## src/rtl/i2c_delay_timer_pkg.sv

```systemverilog
// Shared definitions for the programmable I2C delay timer: channel states,
// standard-mode I2C tick counts at 50 MHz and the start-load helper.
package i2c_delay_timer_pkg;

  typedef logic [0:0] state_t;

  localparam state_t ST_IDLE = 1'b0;
  localparam state_t ST_RUN  = 1'b1;

  // 100 kHz standard-mode bus timings expressed in 20 ns clock periods
  localparam int unsigned T_HD_STA = 32'd200;
  localparam int unsigned T_LOW    = 32'd235;
  localparam int unsigned T_HIGH   = 32'd200;
  localparam int unsigned T_SU_STO = 32'd200;
  localparam int unsigned T_BUF    = 32'd235;

  // max(n,1)-1: a zero-length request behaves like a one-cycle delay
  function automatic logic [31:0] load_value(input logic [31:0] n);
    if (n == 32'd0) begin
      return 32'd0;
    end else begin
      return n - 32'd1;
    end
  endfunction

endpackage

```

## src/rtl/i2c_delay_timer_ch.sv

```systemverilog
// Single timer channel: IDLE/RUN FSM around a down-counter that raises a
// registered one-cycle done pulse N clocks after start.
module i2c_delay_timer_ch #(
  parameter int CNT_W = 16
) (
  input  logic             clk,
  input  logic             rst_n,
  input  logic             start,
  input  logic             abort,
  input  logic             periodic,
  input  logic [CNT_W-1:0] ticks,
  output logic             busy,
  output logic             done
);
  import i2c_delay_timer_pkg::*;

  state_t           state_r, state_s;
  logic [CNT_W-1:0] cnt_r, cnt_s;
  logic [CNT_W-1:0] reload_r, reload_s;
  logic             mode_r, mode_s;
  logic             busy_r, busy_s;
  logic             done_r, done_s;
  logic [CNT_W-1:0] load_s;

  // next-state logic: abort beats start, start beats counting
  always_comb begin
    load_s   = CNT_W'(load_value(32'(ticks)));
    state_s  = state_r;
    cnt_s    = cnt_r;
    reload_s = reload_r;
    mode_s   = mode_r;
    busy_s   = busy_r;
    done_s   = 1'b0;
    if (abort) begin
      state_s = ST_IDLE;
      cnt_s   = '0;
      busy_s  = 1'b0;
      done_s  = 1'b0;
    end else begin
      // an expiring run still reports done even if a retrigger lands on it
      if ((state_r == ST_RUN) && (cnt_r == '0)) begin
        done_s = 1'b1;
      end else begin
        done_s = 1'b0;
      end
      if (start) begin
        reload_s = load_s;
        cnt_s    = load_s;
        mode_s   = periodic;
        state_s  = ST_RUN;
        busy_s   = 1'b1;
      end else begin
        case (state_r)
          ST_RUN: begin
            if (cnt_r != '0) begin
              cnt_s = cnt_r - CNT_W'(1'b1);
            end else if (mode_r) begin
              cnt_s = reload_r;
            end else begin
              state_s = ST_IDLE;
              busy_s  = 1'b0;
            end
          end
          ST_IDLE: begin
            state_s = ST_IDLE;
          end
          default: begin
            state_s = ST_IDLE;
            cnt_s   = '0;
            busy_s  = 1'b0;
          end
        endcase
      end
    end
  end

  // channel state registers
  always_ff @(posedge clk or negedge rst_n) begin
    if (!rst_n) begin
      state_r  <= ST_IDLE;
      cnt_r    <= '0;
      reload_r <= '0;
      mode_r   <= 1'b0;
      busy_r   <= 1'b0;
      done_r   <= 1'b0;
    end else begin
      state_r  <= state_s;
      cnt_r    <= cnt_s;
      reload_r <= reload_s;
      mode_r   <= mode_s;
      busy_r   <= busy_s;
      done_r   <= done_s;
    end
  end

  assign busy = busy_r;
  assign done = done_r;

endmodule

```

## src/rtl/i2c_delay_timer.sv

```systemverilog
// Multi-channel runtime-programmable cycle timer used by the I2C bit/byte
// controller for bus timing; channels are independent instances.
module i2c_delay_timer #(
  parameter int CNT_W  = 16,
  parameter int NUM_CH = 4
) (
  input  logic                    CLK,
  input  logic                    rst_n,
  input  logic [NUM_CH-1:0]       start,
  input  logic [NUM_CH-1:0]       abort,
  input  logic [NUM_CH-1:0]       periodic,
  input  logic [NUM_CH*CNT_W-1:0] ticks,
  output logic [NUM_CH-1:0]       busy,
  output logic [NUM_CH-1:0]       done
);
  import i2c_delay_timer_pkg::*;

  for (genvar c = 0; c < NUM_CH; c++) begin : g_ch
    i2c_delay_timer_ch #(
      .CNT_W (CNT_W)
    ) u_ch (
      .clk      (CLK),
      .rst_n    (rst_n),
      .start    (start[c]),
      .abort    (abort[c]),
      .periodic (periodic[c]),
      .ticks    (ticks[c*CNT_W +: CNT_W]),
      .busy     (busy[c]),
      .done     (done[c])
    );
  end

endmodule

```

## config.mk

```make
export PLATFORM = ihp-sg13g2
export DESIGN_NAME = i2c_delay_timer
export DESIGN_NICKNAME = d
export VERILOG_FILES = /design/src/rtl/i2c_delay_timer_pkg.sv /design/src/rtl/i2c_delay_timer_ch.sv /design/src/rtl/i2c_delay_timer.sv
export SDC_FILE = /design/constraint.sdc
export NUM_CORES = 1
export LEC_CHECK = 0
export ABC_AREA = 1
export BUFFER_PORTS_ARGS = -buffer_cell sg13g2_buf_2
export CORE_ASPECT_RATIO = 2
export CORE_MARGIN = 17
export CORE_UTILIZATION = 49
export CTS_CLUSTER_DIAMETER = 100
export DETAILED_ROUTE_END_ITERATION = 8
export PLACE_DENSITY = 0.84
export SYNTH_ARGS = -nofsm -noshare
export SYNTH_HDL_FRONTEND = slang
export SYNTH_SLANG_ARGS = --single-unit
```

## constraint.sdc

```tcl
create_clock -name CLK -period 1.8 [get_ports CLK]
set_input_delay 0.27 -clock CLK [delete_from_list [all_inputs] [get_ports CLK]]
set_output_delay 0.27 -clock CLK [all_outputs]
set_load 0.01 [all_outputs]
```

## After elaboration in Yosys (flattened, before gate mapping)

Cells that the tools add are included.

| cells by class | value |
|---|---|
| equal/unequal tests | 8 |
| mux-type cells | 72 |
| reduce and logical (&&, ||, !) cells | 36 |
| bitwise logic cells | 8 |
| $add $sub $neg | 8 |

Operators with widths:

| cell | number |
|---|---|
| two-way mux 16 bit | 24 |
| zero test 16 bit | 8 |
| subtractor 16 x 1 -> 16 bit (second input constant) | 8 |
| nonzero test 16 bit | 4 |
| two-way mux 1 bit | 44 |
| != test 3 bit (second input constant) | 8 |
| AND reduction 2 bit | 8 |
| nonzero test 4 bit | 4 |
| AND reduction 3 bit | 4 |
| nonzero test 3 bit | 4 |
| NOT 1 bit | 8 |
| one-hot mux 1 bit (2 select lines) | 4 |
| logical AND 1 bit | 4 |

| word-level totals | value |
|---|---|
| output and inout bits | 8 |
| register bits | 144 |
| bits of input ports | 78 |

## Logic depth before layout (Yosys ltp)

Gate-level depths: netlist of run 1.

| depth | value |
|---|---|
| depth after elaboration | 5 |
| gate-level depth with buffers | 14 |

## Cells and area by module

A second synthesis of run 1 with hierarchy kept.

| unflattened totals | value |
|---|---|
| cell total of the unflattened synthesis | 1224 |
| area total of the unflattened synthesis | 15894.1 sq um |

Modules (own cells, without submodules):

| module | cells an instance | seq. area each (sq um) | area each (sq um) | times used |
|---|---|---|---|---|
| i2c_delay_timer_ch | 306 | 1763.6 | 3973.5 | 4 |

## Worst setup path before layout of run 1

Ideal clock, no wire load.

| timing | value |
|---|---|
| kind | input to register |
| start | input port ticks[16] |
| end | register g_ch[1].u_ch.cnt_r[12] |
| arrival | 1.759 ns |
| setup slack | -0.077 ns |
| data required time | 1.682 ns |
| stages on the path | 14 |
| cell sequence | nor2_1 nand3_1 nor3_2 nand3_1 buf_1 nor3_2 nand4_1 nor3_2 nand2_2 buf_4 nand3_1 nand2_1 nand2_2 nand2_2 |

| on the way | value |
|---|---|
| cells in the longest elaborated chain, start to end | 4 |
| elaborated cells on any way between the ends | 5 |
| classes of those cells | add/sub (1); mux (3); reduce/logical (1) |

Ends and longest elaborated chain:

| what | RTL line | RTL |
|---|---|---|
| from (decl) | i2c_delay_timer.sv:12 | `input logic [NUM_CH*CNT_W-1:0] ticks,` |
| subtractor 16 x 1 -> 16 bit or zero test 16 bit (tied branches) | i2c_delay_timer_pkg.sv:22, i2c_delay_timer_pkg.sv:19 |  |
| two-way mux 16 bit (*) | i2c_delay_timer_pkg.sv:19 | `if (n == 32'd0) begin` |
| two-way mux 16 bit (*) | i2c_delay_timer_ch.sv:46 | `if (start) begin` |
| two-way mux 16 bit (*) | i2c_delay_timer_ch.sv:34 | `if (abort) begin` |
| to (signal assigned) | i2c_delay_timer_ch.sv:88 | `cnt_r <= cnt_s;` |
| to (decl) | i2c_delay_timer_ch.sv:18 | `logic [CNT_W-1:0] cnt_r, cnt_s;` |

Every way passes the cells marked *; elsewhere a longest branch is shown, timed or not.
A chain may end at the register's enable or synchronous reset.

## Worst setup path in the final report of run 1

| timing | value |
|---|---|
| start | register g_ch[2].u_ch.cnt_r[1] |
| end | register g_ch[2].u_ch.cnt_r[0] |

| on the way | value |
|---|---|
| cells in the longest elaborated chain, start to end | 5 |
| elaborated cells on any way between the ends | 7 |
| classes of those cells | mux (4); reduce/logical (3) |

Ends and longest elaborated chain:

| what | RTL line | RTL |
|---|---|---|
| from (decl) | i2c_delay_timer_ch.sv:18 |  |
| from (signal assigned) | i2c_delay_timer_ch.sv:88 |  |
| nonzero test 16 bit (*) | i2c_delay_timer_ch.sv:55 | `if (cnt_r != '0) begin` |
| two-way mux 16 bit | i2c_delay_timer_ch.sv:55 |  |
| two-way mux 16 bit | i2c_delay_timer_ch.sv:53 | `case (state_r)` |
| two-way mux 16 bit | i2c_delay_timer_ch.sv:46 |  |
| two-way mux 16 bit | i2c_delay_timer_ch.sv:34 |  |

Every way passes the cells marked *; elsewhere a longest branch is shown, timed or not. The select of a mux whose other input is x is not followed.

==> summary.txt, run 1 <==
Detailed routing
  • Detailed-route DRC error count: 0
  • DR vias: 9193
  • Wire per inst: 22.0 µm
  • 1st-iter DRT viols: 579
  • Vias per Instance: 5.91
  • WL final: 34.2 mm
  • Antenna-violating nets left: 0
  • DR pass1 iterations: 5

Die
  • Die Width: 164 µm
  • Initial core utilization: 0.498
  • Die height: 294 µm
  • Core footprint: 33200 µm²
  • Io pins: 86
  • Core Rows: 68
  • Well Taps: 0
  • Die ar.: 48100 µm²

Pwr
  • Seq pwr share: 0.486
  • Leak: 937 nW
  • Net Switching: 2.13 mW
  • Pint: 8.03 mW
  • Worst VDD drop: approximately 16 mV
  • Clock power share: 0.379
  • Sw frac: 0.210
  • Comb power frac: 0.135
  • PwrDens: 495 nW/µm²

Final layout
  • Final Non-Filler Cells: 1556
  • Layout Nets: 1620
  • Layout area overhead: 24.2%
  • Fraction of layout cells with a size suffix above 1: 0.240
  • Antenna Cells: 0

STA
  • Clock Skew: ~0.009 ns
  • Worst-margin pin slew: between 0.3 and 0.4 ns
  • Final Hold Fails: 0
  • Final hold slack: 0.0650 ns
  • Final setup margin: -0.0640 ns
  • Final cycle utilization of the critical path: 1.04
  • Slew HR: 0.870
  • Max Freq: 0.536 GHz
  • Setup-failing EPs final: 54
  • RSZ-0062 raised after global routing: yes
  • Max-fanout violation count: 1
  • Clock period minus worst slack: 1.86 ns
  • Final max-slew violation count: 0
  • Setup TNS: -1.45 ns

Yosys
  • Syn_area_per_cell: about 13 µm²
  • Synth unique cells: 21
  • Synthesized Nets: 1329
  • FF+latch count, synth: approximately 140
  • Syn Inst Count: 1251
  • Post-Syn Area: 16500 µm²
  • Sequential area share after synthesis: 0.427
  • Yosys Warn Count: 1

Critical path
  • Crit. End Element: flop
  • Worst path required time: 2.05 ns
  • Crit start category: flop
  • WS Path Type: reg -> reg
  • Worst Path Max Fanout: 8
  • CP Data Arrival Time: 2.12 ns

Clocking
  • CTS Buf Count: 49
  • Clk buf depth: 3
  • Clock root buffer: buf_8
  • CTS tree: done
  • CTS H-tree depth: 5
  • Worst-path clk slew: 0.03 ns
  • Sink Count: about 140
  • Hold bufs inserted after CTS: 0
  • Clock Latency Late Sink: roughly 0.37 ns

Run
  • Max-cap viol count: 0

Placed design
  • Port bufs: 85
  • Post-Place Cells: 1443
  • Detail Placement HPWL: 25.6 mm
  • Routability Congestion: about 0.52

GRT
  • Top Usage Layer GRT: Metal2
  • Initial antenna violation count: 0
  • GR Util Metal2: 0.274
  • GRT Total Usage: 0.0947
  • Vias in the first global route: 8568
  • Metal3 GRT Util: 0.117
  • Largest net degree at the start of global routing: 17
  • First-pass GRT wire length: 53.4 mm
  • Total gr overflow: 0
  • Grt Metal4 use: 0.00492

Status
  • Status: complete, but fails checks
  • Failing checks: max-fanout violations, negative setup slack

Worst hold path
  • HP Class: in -> reg
[synth_stat cells]
cell type | count | area [µm²]
a22oi_1 | 1 | 10.8
nand3_1 | 218 | 1980
buf_1 | 47 | 341
a21oi_1 | 67 | 608
nor3_1 | 7 | 63.5
buf_4 | 2 | 29.0
nor2b_1 | 4 | 36.3
nand2_1 | 243 | 1760
inv_1 | 180 | 980
buf_8 | 8 | 189
nand2_2 | 86 | 936
xor2_1 | 8 | 116
buf_2 | 6 | 54.4
xnor2_1 | 28 | 406
nand2b_1 | 27 | 245
nand4_1 | 10 | 109
dfrbpq_1 | 144 | 7050
o21ai_1 | 92 | 835
nor2_1 | 43 | 312
nor2_2 | 6 | 65.3
nor3_2 | 24 | 392
[cell families (layout without fill, tap and decap cells)]
| kind of cell | Yosys count | after routing | share of synthesized area |
|---|---|---|---|
| buf+inv | 243 | 548 | 0.0964 |
| simple gates | 668 | 668 | 0.357 |
| xor+xnor | 36 | 36 | 0.0316 |
| flops | 144 | 144 | 0.427 |
| compound gates | 160 | 160 | 0.0880 |
[per-stage QoR]
step / power [mW] / worst slack [ns] / cell area, µm² / util
after floorplan: 5.72 / -0.0440 / 16600 / -
after detailed placement: 6.15 / -0.0111 / 18100 / 0.546
final: 10.2 / -0.0640 / 20500 / 0.618
after global placement: 6.10 / 0.0383 / 18100 / 0.546
after global routing: 10.5 / -0.217 / 20500 / 0.618
after CTS: 10.0 / -0.0185 / 19900 / 0.601
[metal layers]
metal	up-vias	wire (µm)
Metal5	-	23
Metal4	4	2830
Metal3	445	11800
Metal2	4016	19600
Metal1	4728	-
[worst paths after layout]
| path | start | cells past startpoint | slack, ns | endpoint |
|---|---|---|---|---|
| min | abort[1] | 2 | 0.06 | g_ch[1].u_ch.state_r |
| max | g_ch[2].u_ch.cnt_r[1] | 13 | -0.06 | g_ch[2].u_ch.cnt_r[0] |
| min in group asynchronous | rst_n | 1 | 0.18 | g_ch[1].u_ch.cnt_r[13] |
| max in group asynchronous | rst_n | 4 | 1.02 | g_ch[0].u_ch.reload_r[14] |
| max reg2reg | g_ch[2].u_ch.cnt_r[1] | 13 | -0.06 | g_ch[2].u_ch.cnt_r[0] |
| min reg2reg | g_ch[2].u_ch.reload_r[15] | 2 | 0.30 | g_ch[2].u_ch.reload_r[15] |
[power by group through the flow]
stage          sequential [mW]  combinational (mW)  clock, mW
4_1_cts                   4.94                1.24       3.87
2_1_floorplan             4.94               0.783          0
6_report                  4.94                1.37       3.85
3_3_place_gp              4.96                1.14          0
3_5_place_dp              4.97                1.18          0
5_1_grt                   4.96                1.53       4.03
[cells in the final DEF (no fill, tap or decap), types with 6 or more instances in the layout]
| cell type | n |
|---|---|
| xnor2_1 | 28 |
| buf_4 | 6 |
| buf_8 | 53 |
| buf_2 | 106 |
| xor2_1 | 8 |
| nand4_1 | 10 |
| dfrbpq_2 | 10 |
| nor3_2 | 26 |
| nand2b_1 | 27 |
| nand2_2 | 139 |
| nand3_1 | 218 |
| nor2_1 | 39 |
| buf_1 | 171 |
| o21ai_1 | 92 |
| inv_1 | 191 |
| dfrbpq_1 | 134 |
| nor2_2 | 10 |
| nand2_1 | 190 |
| buf_16 | 16 |
| a21oi_1 | 65 |
[state kept, by name, indices dropped and copies added, names as in the netlist]
register	cells
g_ch.u_ch.reload_r	64
g_ch.u_ch.done	4
g_ch.u_ch.busy	4
g_ch.u_ch.cnt_r	64
g_ch.u_ch.state_r	4
g_ch.u_ch.mode_r	4
[timing repair]
action | in CTS | in global routing
endpoints found under the hold margin | 0 | 0
gates resized for setup | 10 | 91
endpoints found under the setup margin | 19 | 68
setup buffers | 23 | 31
pin swaps | 1 | 46
[critical path: stages (launching register included)]
cell,delay (ns)
dfrbpq_2,0.19
nor2_2,0.07
nand4_1,0.17
nor3_2,0.16
nand3_1,0.17
nor3_2,0.13
nand3_1,0.14
nor3_2,0.15
nand3_1,0.16
nand2_2,0.10
nand2_2,0.11
buf_8,0.12
nand2_2,0.04
nand2_2,0.04
[final cells by class]
class | instances | area, µm²
Timing Repair Buffer | 303 | 2760
Fill cell | 1707 | 12700
Sequential cell | 144 | 7070
Clock inverter | 16 | 87.1
Clock buffer | 49 | 1500
Multi-Input combinational cell | 864 | 8110
Inverter | 180 | 989
No activity file was read; power rests on OpenSTA's default activity.
==> run 2, diff against run 1 <==
--- a/config.mk
+++ b/config.mk
@@ -12,7 +12,7 @@
 export CORE_UTILIZATION = 49
 export CTS_CLUSTER_DIAMETER = 100
 export DETAILED_ROUTE_END_ITERATION = 8
-export PLACE_DENSITY = 0.84
+export PLACE_DENSITY = 0.81
 export SYNTH_ARGS = -nofsm -noshare
 export SYNTH_HDL_FRONTEND = slang
 export SYNTH_SLANG_ARGS = --single-unit
==> constraint.sdc (replaced) <==
create_clock -name CLK -period 2.4 [get_ports CLK]
set_input_delay 0.36 -clock CLK [delete_from_list [all_inputs] [get_ports CLK]]
set_output_delay 0.36 -clock CLK [all_outputs]
set_load 0.01 [all_outputs]
==> summary.txt, run 2 (same netlist as run 1, synthesis figures left out) <==
Clocking
  • Clock Latency Late Sink: 0.37 ns (about the same)
  • Clk buf depth: 3 (unchanged)
  • Clock root buffer: buf_8
  • Worst-path clk slew: 0.03 ns (about the same)
  • Sink Count: 144 (unchanged)
  • Postcts setup bufs: 0 (-100%)
  • Hold bufs inserted after CTS: 0 (unchanged)
  • Post_cts resized: 0 (-10)
  • CTS tree: done
  • CTS H-tree depth: 5 (unchanged)
  • CTS Buf Count: 49 (unchanged)

Detailed routing
  • DR vias: 8546 (-7.0%)
  • Antenna-violating nets left: 0 (unchanged)
  • Detailed-route DRC error count: 0 (unchanged)
  • Metal4 WL: 1.93 mm (-32%)
  • DR pass1 iterations: 6 (+1)
  • Vias per Instance: 5.89 (-0.38%)
  • DRT Metal2 WL: 18.8 mm (-4.1%)
  • Wire per inst: 21.4 µm (-2.6%)
  • 1st-iter DRT viols: 608 (+5.0%)
  • WL final: 31.1 mm (-9.1%)
  • WL Metal3: 10.3 mm (-12%)

STA
  • Final setup margin: 0.229 ns (+0.293 ns)
  • Final cycle utilization of the critical path: 0.905 (-0.131)
  • Worst-margin pin slew: 0.258 ns (-0.0687 ns)
  • Max Freq: 0.461 GHz (-14%)
  • Slew HR: 0.897 (+0.0274)
  • Final hold slack: 0.142 ns (+0.0772 ns)
  • Max-fanout violation count: 1 (unchanged)
  • Final max-slew violation count: 0 (unchanged)
  • Clock Skew: 0.00449 ns (-0.00447 ns)
  • Setup TNS: 0 ns (+1.45 ns)
  • Clock period minus worst slack: 2.17 ns (+0.307 ns)
  • Setup-failing EPs final: 0 (-100%)
  • Final Hold Fails: 0 (unchanged)

Critical path
  • R2r startpoint: g_ch[3].u_ch.cnt_r[0]
  • Crit start category: flop
  • Slowest cell on the critical path: dfrbpq_1
  • WS Path Type: reg -> reg
  • R2r setup slk: 0.23 ns (+0.29 ns)
  • CP Data Arrival Time: 2.42 ns (+0.30 ns)
  • Worst path required time: 2.65 ns (+0.60 ns)
  • R2R cell count: 15 (+2)
  • Worst Path Max Fanout: 8 (unchanged)
  • Crit. End Element: flop
  • Crit path cell chain: nor2_2 > nand4_1 > nor3_2 > nand3_1 > nor3_2 > nand3_1 > nor3_2 > buf_1 > buf_1 > buf_1 > nand3_1 > nand2_1 > nand2_1 > nand2_2 > nand2_2
  • Critical R2R Capture: g_ch[3].u_ch.cnt_r[5]
  • Crit path largest cell delay: 0.24 ns (+0.05 ns)

Placed design
  • Routability Congestion: 0.510 (-1.2%)
  • Post-placement cell area: 17500 µm² (-3.4%)
  • Detail Placement HPWL: 24.1 mm (-5.7%)
  • Post-Place Cells: 1385 (-4.0%)
  • Port bufs: 85 (unchanged)
  • Place WS: 0.0921 ns (+0.103 ns)

Final layout
  • Register Area: 7050 µm² (-0.26%)
  • Layout Nets: 1516 (-6.4%)
  • Filler instances: 1828 (+7.1%)
  • Area of the multi-input gates: 7880 µm² (-2.9%)
  • Layout area overhead: 15.7%
  • Post-layout util: 0.576 (-0.0422)
  • Commonest non-fill, non-tap cell in the layout: nand2_1
  • Fraction of layout cells with a size suffix above 1: 0.178 (-0.0613)
  • Finished Cell Area: 19100 µm² (-6.8%)
  • Most frequent cells in the layout: 243 x nand2_1, 218 x nand3_1, 196 x inv_1, 144 x dfrbpq_1, 105 x buf_1
  • Antenna Cells: 0 (unchanged)
  • Final Non-Filler Cells: 1452 (-6.7%)
  • Regs by FF count: g_ch.u_ch.cnt_r (64), g_ch.u_ch.reload_r (64)

Die
  • Die height: 294 µm (unchanged)
  • Initial core utilization: 0.498 (unchanged)
  • Die ar.: 48100 µm² (unchanged)
  • Core Rows: 68 (unchanged)
  • Core footprint: 33200 µm² (unchanged)
  • Well Taps: 0 (unchanged)
  • Die Width: 164 µm (unchanged)
  • Io pins: 86 (unchanged)

Pwr
  • Leak: 992 nW (+5.9%)
  • Worst VDD drop: 7.24 mV (-56%)
  • PwrDens: 389 nW/µm² (-21%)
  • Pwr Total: 7.44 mW (-27%)

Worst hold path
  • HP Start: abort[3]
  • WHS Endpoint: g_ch[3].u_ch.state_r
  • HP Class: in -> reg
  • Hold Path Stages: 2 (unchanged)

Run
  • Max-cap viol count: 0 (unchanged)

GRT
  • Initial antenna violation count: 0 (unchanged)
  • GRT Total Usage: 0.0895 (-0.00524)
  • Vias in the first global route: 8152 (-4.9%)
  • Total gr overflow: 0 (unchanged)
  • Largest net degree at the start of global routing: 17 (unchanged)
  • First-pass GRT wire length: 50.5 mm (-5.4%)

Status
  • Failing checks: max-fanout violations
  • Status: complete, but fails checks
## run 2: cell types whose count changed in the layout (fill, tap and decap cells not counted), sizes merged
cell,delta
buf,-104
## run 2: worst max path at each step
stage | from | end | slack [ns] | cells after the start
final | g_ch[3].u_ch.cnt_r[0] | g_ch[3].u_ch.cnt_r[5] | 0.23 | 15
after global routing | g_ch[3].u_ch.cnt_r[0] | g_ch[3].u_ch.cnt_r[2] | -0.004 | 15
after CTS | g_ch[3].u_ch.cnt_r[0] | g_ch[3].u_ch.cnt_r[2] | 0.18 | 15
after floorplan | ticks[16] | g_ch[1].u_ch.cnt_r[12] | 0.43 | 14
after global placement | ticks[16] | g_ch[1].u_ch.cnt_r[7] | 0.21 | 14
after detailed placement | ticks[48] | g_ch[3].u_ch.cnt_r[3] | 0.09 | 14
## run 2: layout make-up
cell class / count / area share
Clock buffer: 49 / 0.0787
Clock inverter: 16 / 0.00455
Inverter: 180 / 0.0512
Multi-Input combinational cell: 864 / 0.412
Sequential cell: 144 / 0.369
Timing Repair Buffer: 199 / 0.0847
## run 2: critical path: cells and delay by family (launching register included)
kind          cells  cell delay (ns)
simple gates     12             1.30
flops             1             0.24
buf+inv           3             0.50
## run 2: where the power goes
group          internal, mW  switching (mW)
combinational         0.307           0.532
sequential             3.60           0.115
clock                  1.99           0.892
total                  5.90            1.54
## run 2: layer usage
metal   track usage  up-vias  part of all wire
Metal5            0        -            0.0014
Metal4      0.00297        5             0.062
Metal3        0.104      287              0.33
Metal2        0.268     3736              0.60
Metal1            -     4518                 -
